<file path="config.mk">
export PLATFORM = asap7
export DESIGN_NAME = mips_controller
export DESIGN_NICKNAME = d
export VERILOG_FILES = /design/src/rtl/alu_pkg.sv /design/src/rtl/mips_controller.sv
export SDC_FILE = /design/constraint.sdc
export NUM_CORES = 1
export LEC_CHECK = 0
export ABC_AREA = 1
export BUFFER_PORTS_ARGS = -buffer_cell BUFx4_ASAP7_75t_R
export CAP_MARGIN = 15
export CORE_ASPECT_RATIO = 1.2
export CORE_MARGIN = 1.5
export CORE_UTILIZATION = 54
export CORNER = BC
export CTS_CLUSTER_SIZE = 20
export DETAILED_ROUTE_END_ITERATION = 10
export PLACE_DENSITY = 0.89
export SYNTH_ARGS = -nofsm -noshare
export SYNTH_HDL_FRONTEND = slang
export SYNTH_SLANG_ARGS = --single-unit
</file>
<file path="constraint.sdc">
# times in ps, capacitances in fF
create_clock -name clk -period 190 [get_ports clk]
set_input_delay 9.5 -clock clk [delete_from_list [all_inputs] [get_ports clk]]
set_output_delay 9.5 -clock clk [all_outputs]
set_load 0.5 [all_outputs]
</file>
<file path="src/rtl/alu_pkg.sv">
// rtl/alu_pkg.sv - ALU operation class shared by main control and ALU control decoder
package alu_pkg;

  typedef enum logic [3:0] {
    ALU_ADDIU = 4'd0,
    ALU_SUBIU = 4'd1,
    ALU_ANDI  = 4'd2,
    ALU_ORI   = 4'd3,
    ALU_XORI  = 4'd4,
    ALU_SLTI  = 4'd5,
    ALU_SLTIU = 4'd6,
    ALU_RTYPE = 4'd7,
    ALU_BEQ   = 4'd8,
    ALU_BNE   = 4'd9,
    ALU_BLEZ  = 4'd10,
    ALU_BGTZ  = 4'd11,
    ALU_BLG   = 4'd12
  } alu_op_sel_t;

endpackage

</file>
<file path="src/rtl/mips_controller.sv">
// rtl/mips_controller.sv - multicycle MIPS main control FSM
module mips_controller
  import alu_pkg::*;
#(
  parameter int MEM_RD_LATENCY = 1
) (
  input  logic        clk,
  input  logic        rst,
  input  logic [5:0]  ir_31_to_26,
  input  logic [5:0]  ir_5_to_0,
  output logic        pc_write,
  output logic        pc_write_cond,
  output logic        i_or_d,
  output logic        mem_read,
  output logic        mem_write,
  output logic        mem_to_reg,
  output logic        ir_write,
  output logic        jump_and_link,
  output logic        is_signed,
  output logic [1:0]  pc_source,
  output alu_op_sel_t alu_op,
  output logic        alu_src_a,
  output logic [1:0]  alu_src_b,
  output logic        reg_write,
  output logic        reg_dst,
  output logic        halted
);

  // Memory-address phase is two cycles so ALUOut is registered and stable
  // for a full cycle before it is driven onto the memory address.
  typedef enum logic [4:0] {
    S_FETCH, S_FETCH_WAIT, S_DECODE, S_MEM_ADDR, S_MEM_ADDR2,
    S_LW_READ, S_LW_WAIT, S_LW_WB, S_SW_WRITE, S_R_EXEC, S_R_WB,
    S_I_EXEC, S_I_WB, S_BRANCH, S_JUMP, S_JAL, S_JR, S_HALT
  } state_t;

  localparam logic [1:0] WAIT_LAST = 2'(MEM_RD_LATENCY - 1);

  state_t      state_q, state_d;
  logic [1:0]  cnt_q, cnt_d;
  alu_op_sel_t i_op, br_op;
  logic        i_zext, is_mult, is_jr;

  assign is_jr   = (ir_5_to_0 == 6'h08);
  assign is_mult = (ir_5_to_0 == 6'h18) || (ir_5_to_0 == 6'h19);

  // State and wait-counter registers with synchronous reset to FETCH.
  always_ff @(posedge clk) begin
    if (rst) begin
      state_q <= S_FETCH;
      cnt_q   <= 2'd0;
    end else begin
      state_q <= state_d;
      cnt_q   <= cnt_d;
    end
  end

  // Opcode to ALU class for I-type ALU ops and branches.
  always_comb begin
    i_op   = ALU_ADDIU;
    br_op  = ALU_BEQ;
    i_zext = 1'b0;
    case (ir_31_to_26)
      6'h10: i_op = ALU_SUBIU;
      6'h0C: begin i_op = ALU_ANDI; i_zext = 1'b1; end
      6'h0D: begin i_op = ALU_ORI;  i_zext = 1'b1; end
      6'h0E: begin i_op = ALU_XORI; i_zext = 1'b1; end
      6'h0A: i_op = ALU_SLTI;
      6'h0B: i_op = ALU_SLTIU;
      default: i_op = ALU_ADDIU;
    endcase
    case (ir_31_to_26)
      6'h05:   br_op = ALU_BNE;
      6'h06:   br_op = ALU_BLEZ;
      6'h07:   br_op = ALU_BGTZ;
      6'h01:   br_op = ALU_BLG;
      default: br_op = ALU_BEQ;
    endcase
  end

  // Next state, wait counter and Moore outputs.
  always_comb begin
    state_d       = state_q;
    cnt_d         = 2'd0;
    pc_write      = 1'b0;
    pc_write_cond = 1'b0;
    i_or_d        = 1'b0;
    mem_read      = 1'b0;
    mem_write     = 1'b0;
    mem_to_reg    = 1'b0;
    ir_write      = 1'b0;
    jump_and_link = 1'b0;
    is_signed     = 1'b0;
    pc_source     = 2'b00;
    alu_op        = ALU_ADDIU;
    alu_src_a     = 1'b0;
    alu_src_b     = 2'b00;
    reg_write     = 1'b0;
    reg_dst       = 1'b0;
    halted        = 1'b0;
    case (state_q)
      S_FETCH: begin
        mem_read  = 1'b1;
        alu_src_b = 2'b01;
        state_d   = S_FETCH_WAIT;
      end
      S_FETCH_WAIT: begin
        mem_read  = 1'b1;
        alu_src_b = 2'b01;
        if (cnt_q == WAIT_LAST) begin
          ir_write = 1'b1;
          pc_write = 1'b1;
          state_d  = S_DECODE;
        end else begin
          cnt_d = cnt_q + 2'd1;
        end
      end
      S_DECODE: begin
        alu_src_b = 2'b11;
        is_signed = 1'b1;
        case (ir_31_to_26)
          6'h23, 6'h2B:                             state_d = S_MEM_ADDR;
          6'h00:                                    state_d = is_jr ? S_JR : S_R_EXEC;
          6'h09, 6'h10, 6'h0C, 6'h0D, 6'h0E,
          6'h0A, 6'h0B:                             state_d = S_I_EXEC;
          6'h04, 6'h05, 6'h06, 6'h07, 6'h01:        state_d = S_BRANCH;
          6'h02:                                    state_d = S_JUMP;
          6'h03:                                    state_d = S_JAL;
          6'h3F:                                    state_d = S_HALT;
          default:                                  state_d = S_FETCH;
        endcase
      end
      S_MEM_ADDR, S_MEM_ADDR2: begin
        alu_src_a = 1'b1;
        alu_src_b = 2'b10;
        is_signed = 1'b1;
        if (state_q == S_MEM_ADDR) state_d = S_MEM_ADDR2;
        else state_d = (ir_31_to_26 == 6'h23) ? S_LW_READ : S_SW_WRITE;
      end
      S_LW_READ: begin
        mem_read = 1'b1;
        i_or_d   = 1'b1;
        state_d  = S_LW_WAIT;
      end
      S_LW_WAIT: begin
        mem_read = 1'b1;
        i_or_d   = 1'b1;
        if (cnt_q == WAIT_LAST) state_d = S_LW_WB;
        else cnt_d = cnt_q + 2'd1;
      end
      S_LW_WB: begin
        reg_write  = 1'b1;
        mem_to_reg = 1'b1;
        state_d    = S_FETCH;
      end
      S_SW_WRITE: begin
        mem_write = 1'b1;
        i_or_d    = 1'b1;
        state_d   = S_FETCH;
      end
      S_R_EXEC: begin
        alu_src_a = 1'b1;
        alu_op    = ALU_RTYPE;
        state_d   = is_mult ? S_FETCH : S_R_WB;
      end
      S_R_WB: begin
        alu_src_a = 1'b1;
        alu_op    = ALU_RTYPE;
        reg_write = 1'b1;
        reg_dst   = 1'b1;
        state_d   = S_FETCH;
      end
      S_I_EXEC, S_I_WB: begin
        alu_src_a = 1'b1;
        alu_src_b = 2'b10;
        alu_op    = i_op;
        is_signed = ~i_zext;
        reg_write = (state_q == S_I_WB);
        state_d   = (state_q == S_I_EXEC) ? S_I_WB : S_FETCH;
      end
      S_BRANCH: begin
        alu_src_a     = 1'b1;
        alu_op        = br_op;
        pc_write_cond = 1'b1;
        pc_source     = 2'b01;
        state_d       = S_FETCH;
      end
      S_JUMP: begin
        pc_write  = 1'b1;
        pc_source = 2'b10;
        state_d   = S_FETCH;
      end
      S_JAL: begin
        pc_write      = 1'b1;
        pc_source     = 2'b10;
        reg_write     = 1'b1;
        jump_and_link = 1'b1;
        state_d       = S_FETCH;
      end
      S_JR: begin
        pc_write  = 1'b1;
        pc_source = 2'b11;
        state_d   = S_FETCH;
      end
      S_HALT: begin
        halted  = 1'b1;
        state_d = S_HALT;
      end
      default: state_d = S_FETCH;
    endcase
  end

endmodule

</file>
==> run_results.csv, run 1 <==
group,metric,value,unit
run_status,status,"finished, violations left",
run_status,violations,"setup timing",
clocking,cts_root_buf,"BUFx2",
min_path,min_to,"state_q[2]",
setup_path,crit_top_cell,"NAND2x2",
power,peakVddDrop,5390,µV
min_path,hold_class,"in -> reg",
layout,area_delta_synth_final,52.7,%
floorplan,die_w,8.12,µm
yosys,synthTopCellsByArea,"NOR2x1, NAND2x1, DFFHQNx1, AO21x1, INVx1",
placed_design,dp_hpwl,338,µm
placed_design,pre_cts_ws,6.92,ps
clocking,numCtsBuffers,3,
yosys,synth_area_per_cell,0.0980,µm²
yosys,yosysTopAreaCell,"NOR2x1",
route,ant_nets,0,
timing,tightestPinTransition,49.3,ps
placed_design,io_buffers,34,
global_routing,grt_pass1_vias,1644,
floorplan,die-area,74.2,µm²
setup_path,critical_path_class,"reg -> out",
setup_path,cp_data_required_time,181,ps
setup_path,reg2reg_to,"state_q[1]",
floorplan,rows,22,
layout,design_area,25.9,µm²
setup_path,crit_path_end_kind,"output pin",
clocking,cts_tree,"built",
yosys,synth.distinct_cells,22,
timing,fmax,4970,MHz
global_routing,grt_usage,7.33,%
yosys,synthCells,173,
clocking,clkSinkCount,7,
yosys,synth_warnings,1,
setup_path,reg2reg_slack,-9,ps
clocking,clkTransAtPathRegs,12,ps
setup_path,reg2reg_depth,10,
power,p_per_area,10600,nW/µm²
global_routing,grt_start_max_net_pins,8,
yosys,ys_seq_area_share,12.0,%
min_path,min_path_cells,3,
timing,rsz0062_at_grt,"yes",
min_path,hold_start,"rst",
yosys,synth_area,17.0,µm²
timing,setup_viol,11,
floorplan,die_h,9.14,µm
clocking,htree_levels,1,
timing,hold_violations,0,
timing,min_period_over_period,106,%
setup_path,path_max_fanout,4,
layout,n_fill_cell,116,
setup_path,critPathMaxStageDelay,48,ps
yosys,ys_ff_latch,7,
route,num_vias,1683,
route,wl_per_cell,1.72,µm
floorplan,start_util,56.2,%
yosys,yosysMostFrequentCell,"INVx1",
global_routing,grt_pass1_wl,738,µm
layout,layout.nets,252,
yosys,async_reset_ff_share,0,%
placed_design,placement.cell_area,21.8,µm²
timing,slew_headroom,84.6,%
setup_path,startpoint_type,"register",
setup_path,r2r-start,"state_q[3]",
route,drtIter0Drc,17,
global_routing,grt_util_m4,1.75,%
global_routing,grt-ovfl-total,0,
yosys,synth_fp_nets,187,
setup_path,crit_arrival,192,ps
timing,slew_viol_final,0,
route,route.detailed.drc,0,
placed_design,gp_congestion,0.475,
yosys,synth_ff_type,"DFFHQNx1",
setup_path,worst_path_max_delay_cell,"DFFHQNx2",
timing,holdWs,7.53,ps
power,power.leakage,20.6,nW
timing,finClkSkew,1.76,ps
floorplan,fp.coreArea,30.2,µm²
yosys,netlist.area_leader.share,14.4,%
setup_path,path_cells,"BUFx6f -> NAND2x2 -> NOR2x2 -> NAND2x2 -> NAND2x2 -> OR4x1 -> BUFx4f",
timing,fin_crit,201,ps
layout,drive_gt1_share,48.9,%
clocking,clockBufferDepth,2,
route,vias_per_cell,5.99,
global_routing,grt_use_m3,17.5,%
floorplan,io_pins,35,
clocking,clk_latency,28,ps
route,firstDrtPassIters,2,
timing,setup_slack,-11.4,ps
route,drt_wl_total,483,µm
global_routing,use_m2,13.4,%
layout,num_antenna_cells,0,
yosys,netlist_top_cells_count,"INVx1, NOR2x1, NAND2x1, AO21x1, AND2x2",
global_routing,top_usage_layer,"M3",
flow_run,maxCapViolations,0,
==> placed cells by master (no fill, tap or decap) <==
| master | netlist | layout |
|---|---|---|
| INVx1 | 30 | 24 |
| NAND2x1 | 26 | 21 |
| AO21x2 | 1 | 2 |
| AND4x2 | 0 | 1 |
| NOR2x2 | 2 | 7 |
| OA211x2 | 1 | 1 |
| DFFHQNx2 | 0 | 4 |
| INVx4 | 0 | 1 |
| AND2x2 | 12 | 8 |
| BUFx2 | 2 | 5 |
| INVx3 | 2 | 4 |
| BUFx4 | 0 | 26 |
| BUFx4f | 0 | 7 |
| BUFx6f | 1 | 7 |
| INVx2 | 0 | 3 |
| NAND2x2 | 6 | 11 |
| AND3x1 | 8 | 7 |
| OR2x2 | 2 | 2 |
| OR4x1 | 3 | 3 |
| OAI21x1 | 8 | 8 |
| AND2x4 | 0 | 4 |
| NOR2x1 | 28 | 23 |
| AOI211x1 | 2 | 2 |
| BUFx3 | 0 | 22 |
| AOI21x1 | 10 | 10 |
| AO21x1 | 15 | 14 |
| NAND3x1 | 4 | 4 |
| AND3x4 | 0 | 1 |
| DFFHQNx1 | 7 | 3 |
| NOR3x1 | 2 | 2 |
==> worst max-delay path, delay by kind of cell, from the launching register on <==
kind / cells / cell delay (ps)
flip-flops: 1 / 48
buffers and inverters: 2 / 33
AND/OR/NAND/NOR: 5 / 80
==> layer usage <==
| layer | part of all wire (%) | vias up | routed length, µm |
|---|---|---|---|
| M7 | 0 | - | 0 |
| M6 | 0 | 0 | 0 |
| M5 | 3.3 | 0 | 16 |
| M4 | 7.0 | 18 | 34 |
| M3 | 57 | 102 | 275 |
| M2 | 32 | 890 | 156 |
| M1 | - | 673 | - |
==> through the flow <==
step	utilization, %	power, mW	cells	setup TNS [ps]
floorplan	-	0.143	173	0
global placement	72.2	0.177	252	0
detailed placement	72.2	0.179	252	0
CTS	82.2	0.257	272	-27.4
global route	85.9	0.282	281	-131
finish	85.9	0.275	281	-69.4
==> power breakdown <==
part	internal, mW	switching (mW)
sequential	0.0602	0.00301
combinational	0.0800	0.0821
clock	0.0277	0.0215
==> cell type report <==
| cell class | instances | area [µm²] | share of cell area, % |
|---|---|---|---|
| Clock buffer | 4 | 0.292 | 1.13 |
| Timing Repair Buffer | 63 | 6.49 | 25.1 |
| Multi-Input combinational cell | 131 | 14.1 | 54.6 |
| Sequential cell | 7 | 2.10 | 8.11 |
| Tap cell | 44 | 1.28 | 4.95 |
| Inverter | 32 | 1.60 | 6.19 |
==> kinds of logic after synthesis <==
family          count (synthesis)  share of synthesized area [%]
simple gates                   94                           54.2
compound gates                 37                           23.5
buf+inv                        35                           10.3
flops                           7                           12.0
==> registers in the layout (all words and copies together), names as in the netlist <==
signal	flops
cnt_q	2
state_q	5
==> worst max-delay path by stage <==
stage | from | to | slack (ps) | depth (start not counted)
floorplan | state_q[2] | state_q[1] | 12 | 8
global placement | state_q[3] | state_q[1] | 10 | 8
detailed placement | state_q[3] | state_q[0] | 7 | 8
CTS | state_q[3] | alu_src_a | -6 | 6
global route | state_q[4] | alu_src_a | -16 | 7
finish | state_q[4] | alu_src_a | -11 | 7
==> repair_timing <==
item | in CTS | in global routing
resized for setup | 35 | 11
hold buffers | 1 | 0
setup buffers | 15 | 9
pin swaps | 12 | 11
endpoints found under the setup margin | 10 | 15
hold endpoints to repair | 1 | 0
Note: power is estimated with default switching activity, not from simulation.
==> inputs of run 2 (changes only) <==
CORE_UTILIZATION = 40   (was 54)
PLACE_DENSITY = unset   (was 0.89)
==> run_results.csv, run 2 (synthesis results as in run 1) <==
group,metric,value,unit
layout,largest-register,"state_q",
timing,rsz0062_at_grt,"yes",
layout,final_common_cell,"INVx1",
timing,tightestPinTransition,50.6,ps
setup_path,cp_num_buf_inv,2,
setup_path,worst_path_max_delay_cell,"DFFHQNx2",
min_path,hold_start,"rst",
route,ant_nets,0,
clocking,clkSinkCount,7,
layout,num_antenna_cells,0,
floorplan,die_w,8.94,µm
timing,holdWs,6.79,ps
clocking,cts_root_buf,"BUFx2",
floorplan,io_pins,35,
layout,largest_reg_flops,5,
timing,fmax,4980,MHz
route,wl_per_cell,1.44,µm
route,vias_per_cell,5.43,
setup_path,startpoint_type,"register",
floorplan,die_h,10.1,µm
layout,most-common-layout-cells,"INVx1, BUFx4, NOR2x1",
setup_path,crit_family,"simple AND/OR/NAND/NOR gates",
placed_design,gp_congestion,0.505,
route,drt_wl_total,400,µm
power,swShare,38.3,%
setup_path,cp_data_required_time,181,ps
power,seqPwrFrac,24.9,%
clocking,clkTransAtPathRegs,12,ps
power,switchingPower,0.0972,mW
global_routing,grt_pass1_wl,668,µm
timing,slew_headroom,84.2,%
global_routing,grt_start_max_net_pins,9,
floorplan,start_util,42.7,%
timing,slew_viol_final,0,
power,power.leakage,19.0,nW
floorplan,die-area,90.6,µm²
power,p_per_area,10200,nW/µm²
setup_path,crit_arrival,191,ps
timing,setup_viol,10,
placed_design,io_buffers,34,
clocking,numCtsBuffers,3,
route,firstDrtPassIters,2,
placed_design,dp_hpwl,345,µm
setup_path,path_max_fanout,5,
global_routing,grt_pass1_vias,1510,
route,num_vias,1509,
timing,hold_violations,0,
floorplan,fp.coreArea,39.7,µm²
clocking,clk_latency,28,ps
run_status,status,"finished, violations left",
timing,setup_tns,-61.2,ps
run_status,violations,"setup timing",
setup_path,critPathMaxStageDelay,52,ps
setup_path,path_cells,"INVx3 -> NOR2x2 -> NAND2x2 -> NOR2x2 -> AO21x2 -> OR4x1 -> BUFx4f",
timing,finClkSkew,1.77,ps
clocking,htree_levels,1,
layout,final_util,62.5,%
layout,n_fill_cell,242,
setup_path,reg2reg_depth,10,
min_path,min_to,"state_q[2]",
setup_path,critical_path_class,"reg -> out",
power,intPower,0.156,mW
setup_path,crit_top_cell,"NOR2x2",
setup_path,reg2reg_to,"state_q[0]",
min_path,min_path_cells,3,
global_routing,grt-ovfl-total,0,
layout,drive_gt1_share,44.7,%
floorplan,rows,25,
route,drtIter0Drc,30,
setup_path,reg2reg_slack,-0.7,ps
route,route.detailed.drc,0,
power,p_comb_share,56.0,%
clocking,clockBufferDepth,2,
timing,fin_crit,201,ps
power,clockPowerShare,19.2,%
clocking,cts_tree,"built",
power,peakVddDrop,4260,µV
layout,layout.nets,243,
flow_run,maxCapViolations,0,
timing,min_period_over_period,106,%
layout,area_delta_synth_final,46.3,%
setup_path,r2r-start,"state_q[4]",
global_routing,grt_usage,5.69,%
min_path,hold_class,"in -> reg",
timing,setup_slack,-10.9,ps
layout,reg_top3,"state_q (5), cnt_q (2)",
setup_path,crit_path_end_kind,"output pin",
-- run 2: area by class of cell --
cell class / instances / area [µm²] / area share, %
Timing Repair Buffer: 54 / 5.63 / 22.7
Sequential cell: 7 / 2.08 / 8.40
Inverter: 32 / 1.50 / 6.05
Tap cell: 50 / 1.46 / 5.88
Clock buffer: 4 / 0.292 / 1.18
Multi-Input combinational cell: 131 / 13.9 / 55.8
-- run 2: timing repair --
item,CTS,global route
setup buffers,9,4
pin swaps,8,11
setup endpoints to repair,11,14
resized for setup,30,2
hold buffers,1,0
endpoints found under the hold margin,1,0
cloned,0,0
-- run 2: worst max-delay path by stage --
| stage | startpoint | endpoint | slack [ps] | cells past startpoint |
|---|---|---|---|---|
| global placement | state_q[3] | state_q[1] | 9 | 8 |
| global route | state_q[1] | alu_src_a | -18 | 7 |
| CTS | state_q[4] | alu_src_a | -13 | 7 |
| floorplan | state_q[2] | state_q[1] | 12 | 8 |
| detailed placement | state_q[3] | state_q[0] | 8 | 8 |
| finish | state_q[4] | alu_src_a | -11 | 7 |
-- run 2: worst min-delay path: cells and delay by family --
family	cells	cell delay, ps
AO/OA/AOI/OAI	1	6
buffers and inverters	2	28
-- run 2: power by group through the flow --
stage | sequential, mW | combinational, mW | clock, mW
final | 0.0631 | 0.142 | 0.0486
after global routing | 0.0632 | 0.148 | 0.0511
after CTS | 0.0631 | 0.140 | 0.0487
after detailed placement | 0.0640 | 0.118 | 0
after global placement | 0.0640 | 0.118 | 0
after floorplan | 0.0639 | 0.0796 | 0
-- run 2: per-stage QoR --
stage | area, µm² | setup slack [ps] | cells | total power, mW
final | 24.8 | -10.9 | 278 | 0.254
after global routing | 24.8 | -18.4 | 278 | 0.263
after CTS | 24.4 | -12.9 | 274 | 0.252
after detailed placement | 22.1 | 7.52 | 260 | 0.182
after global placement | 22.1 | 9.14 | 260 | 0.182
after floorplan | 17.0 | 12.5 | 173 | 0.143
-- run 2: layer usage --
layer  wire length [µm]  global-route usage (%)  share of wire [%]
M3                  202                    12.1                 51
M5                   13                    1.64                3.3
M7                    0                       0                  0
M4                   28                    1.47                7.0
M6                    0                       0                  0
M2                  156                    12.2                 39
==> inputs of run 3 (changes only) <==
CORE_ASPECT_RATIO = 0.5   (was 1.2)
CTS_BUF_LIST = BUFx4_ASAP7_75t_R BUFx8_ASAP7_75t_R BUFx16f_ASAP7_75t_R   (was unset)
==> run_results.csv, run 3 (synthesis results as in run 1) <==
group,metric,value,unit
route,wl_per_cell,1.53,µm
power,peakVddDrop,3950,µV
power,intPower,0.175,mW
timing,min_period_over_period,108,%
placed_design,gp_congestion,0.527,
run_status,violations,"setup timing",
clocking,numCtsBuffers,3,
floorplan,fp.coreArea,39.7,µm²
global_routing,grt_start_max_net_pins,9,
timing,rsz0062_at_grt,"yes",
timing,slew_headroom,85.0,%
timing,fin_crit,204,ps
global_routing,grt-ovfl-total,0,
setup_path,cp_data_required_time,181,ps
power,swShare,37.5,%
timing,fmax,4890,MHz
clocking,cts_tree,"built",
layout,most-common-layout-cells,"INVx1, BUFx4, NOR2x1",
clocking,cts_root_buf,"BUFx4",
layout,largest_reg_flops,5,
floorplan,die_w,12.2,µm
floorplan,die-area,92.8,µm²
floorplan,rows,16,
placed_design,io_buffers,34,
power,power.leakage,20.7,nW
clocking,clockBufferDepth,2,
setup_path,path_max_fanout,5,
route,drt_wl_total,413,µm
timing,tightestPinTransition,48.1,ps
timing,setup_viol,10,
timing,finClkSkew,1.30,ps
power,p_per_area,10900,nW/µm²
layout,drive_gt1_share,49.2,%
setup_path,crit_path_end_kind,"output pin",
placed_design,dpl.cell_count,241,
clocking,clk_latency,35,ps
global_routing,grt_util_m4,1.03,%
timing,hold_violations,0,
clocking,htree_levels,1,
floorplan,start_util,42.8,%
layout,stdcell_count,270,
run_status,status,"finished, violations left",
timing,setup_slack,-14.4,ps
timing,slew_viol_final,0,
setup_path,startpoint_type,"register",
clocking,clkSinkCount,7,
layout,area_delta_synth_final,51.2,%
route,num_vias,1566,
route,route.detailed.drc,0,
global_routing,grt_use_m3,11.6,%
global_routing,top_usage_layer,"M2",
power,p_comb_share,54.8,%
timing,holdWs,8.45,ps
flow_run,maxCapViolations,0,
layout,largest-register,"state_q",
layout,num_antenna_cells,0,
global_routing,grt_usage,5.49,%
clocking,clkTransAtPathRegs,10,ps
route,drtIter0Drc,9,
min_path,hold_class,"in -> reg",
power,switchingPower,0.105,mW
route,firstDrtPassIters,2,
power,seqPwrFrac,22.8,%
setup_path,critical_path_class,"reg -> out",
route,vias_per_cell,5.80,
layout,layout.nets,253,
route,ant_nets,0,
setup_path,crit_arrival,195,ps
power,clockPowerShare,22.4,%
layout,reg_top3,"state_q (5), cnt_q (2)",
floorplan,die_h,7.60,µm
global_routing,grt_pass1_wl,678,µm
global_routing,use_m2,12.0,%
global_routing,grt_pass1_vias,1577,
placed_design,dp_hpwl,336,µm
floorplan,io_pins,35,
[run 3: cell types whose count changed in the layout (fill, tap and decap cells not counted), sizes merged]
cell	delta
BUF	+9
INV	+1
[run 3: routing by layer]
| layer | part of all wire [%] | up-vias | routed length [µm] |
|---|---|---|---|
| M6 | 0 | 0 | 0 |
| M4 | 6.1 | 29 | 25 |
| M2 | 38 | 792 | 159 |
| M3 | 49 | 70 | 203 |
| M7 | 0 | - | 0 |
| M1 | - | 675 | - |
| M5 | 5.8 | 0 | 24 |
[run 3: what timing repair did]
item	in CTS	in global routing
resized for setup	26	17
setup buffers	15	8
hold buffers	2	0
endpoints found under the setup margin	11	16
pin swaps	7	19
hold endpoints to repair	3	0
[run 3: layout make-up]
type / count / area, µm²
Fill cell: 230 / 14.0
Timing Repair Buffer: 64 / 6.63
Inverter: 32 / 1.53
Clock buffer: 3 / 0.306
Clock inverter: 1 / 0.0583
Multi-Input combinational cell: 131 / 14.1
Tap cell: 32 / 0.933
Sequential cell: 7 / 2.10
[run 3: final timing paths]
path / depth (start not counted) / start / slack [ps] / to
min reg2reg: 1 / cnt_q[0] / 41 / cnt_q[0]
max: 7 / state_q[1] / -14 / alu_src_a
min: 4 / rst / 8 / state_q[0]
max reg2reg: 9 / state_q[3] / 0.7 / state_q[0]
[run 3: per-stage QoR]
stage / worst slack (ps) / TNS (ps) / instance area, µm² / util (%) / power, mW
6_report: -14.4 / -88.2 / 25.6 / 64.7 / 0.280
5_1_grt: -19.8 / -152 / 25.6 / 64.7 / 0.290
4_1_cts: -15.9 / -116 / 24.4 / 61.5 / 0.268
3_5_place_dp: 8.34 / 0 / 21.5 / 54.2 / 0.181
3_3_place_gp: 9.29 / 0 / 21.5 / 54.2 / 0.180
2_1_floorplan: 12.5 / 0 / 17.0 / - / 0.143
[run 3: power groups by stage]
stage	Combinational, mW	Sequential (mW)	Clock, mW
CTS	0.141	0.0640	0.0627
finish	0.154	0.0640	0.0627
global placement	0.116	0.0641	0
detailed placement	0.117	0.0642	0
global route	0.160	0.0642	0.0652
floorplan	0.0796	0.0639	0
[run 3: worst max-delay path, stage by stage (launching register included)]
cell and delay (ps):
DFFHQNx2 47, INVx3 11, NAND2x2 13, BUFx6f 14, NOR2x2 7, AO21x2 23, OR4x1 29, BUFx4f 14
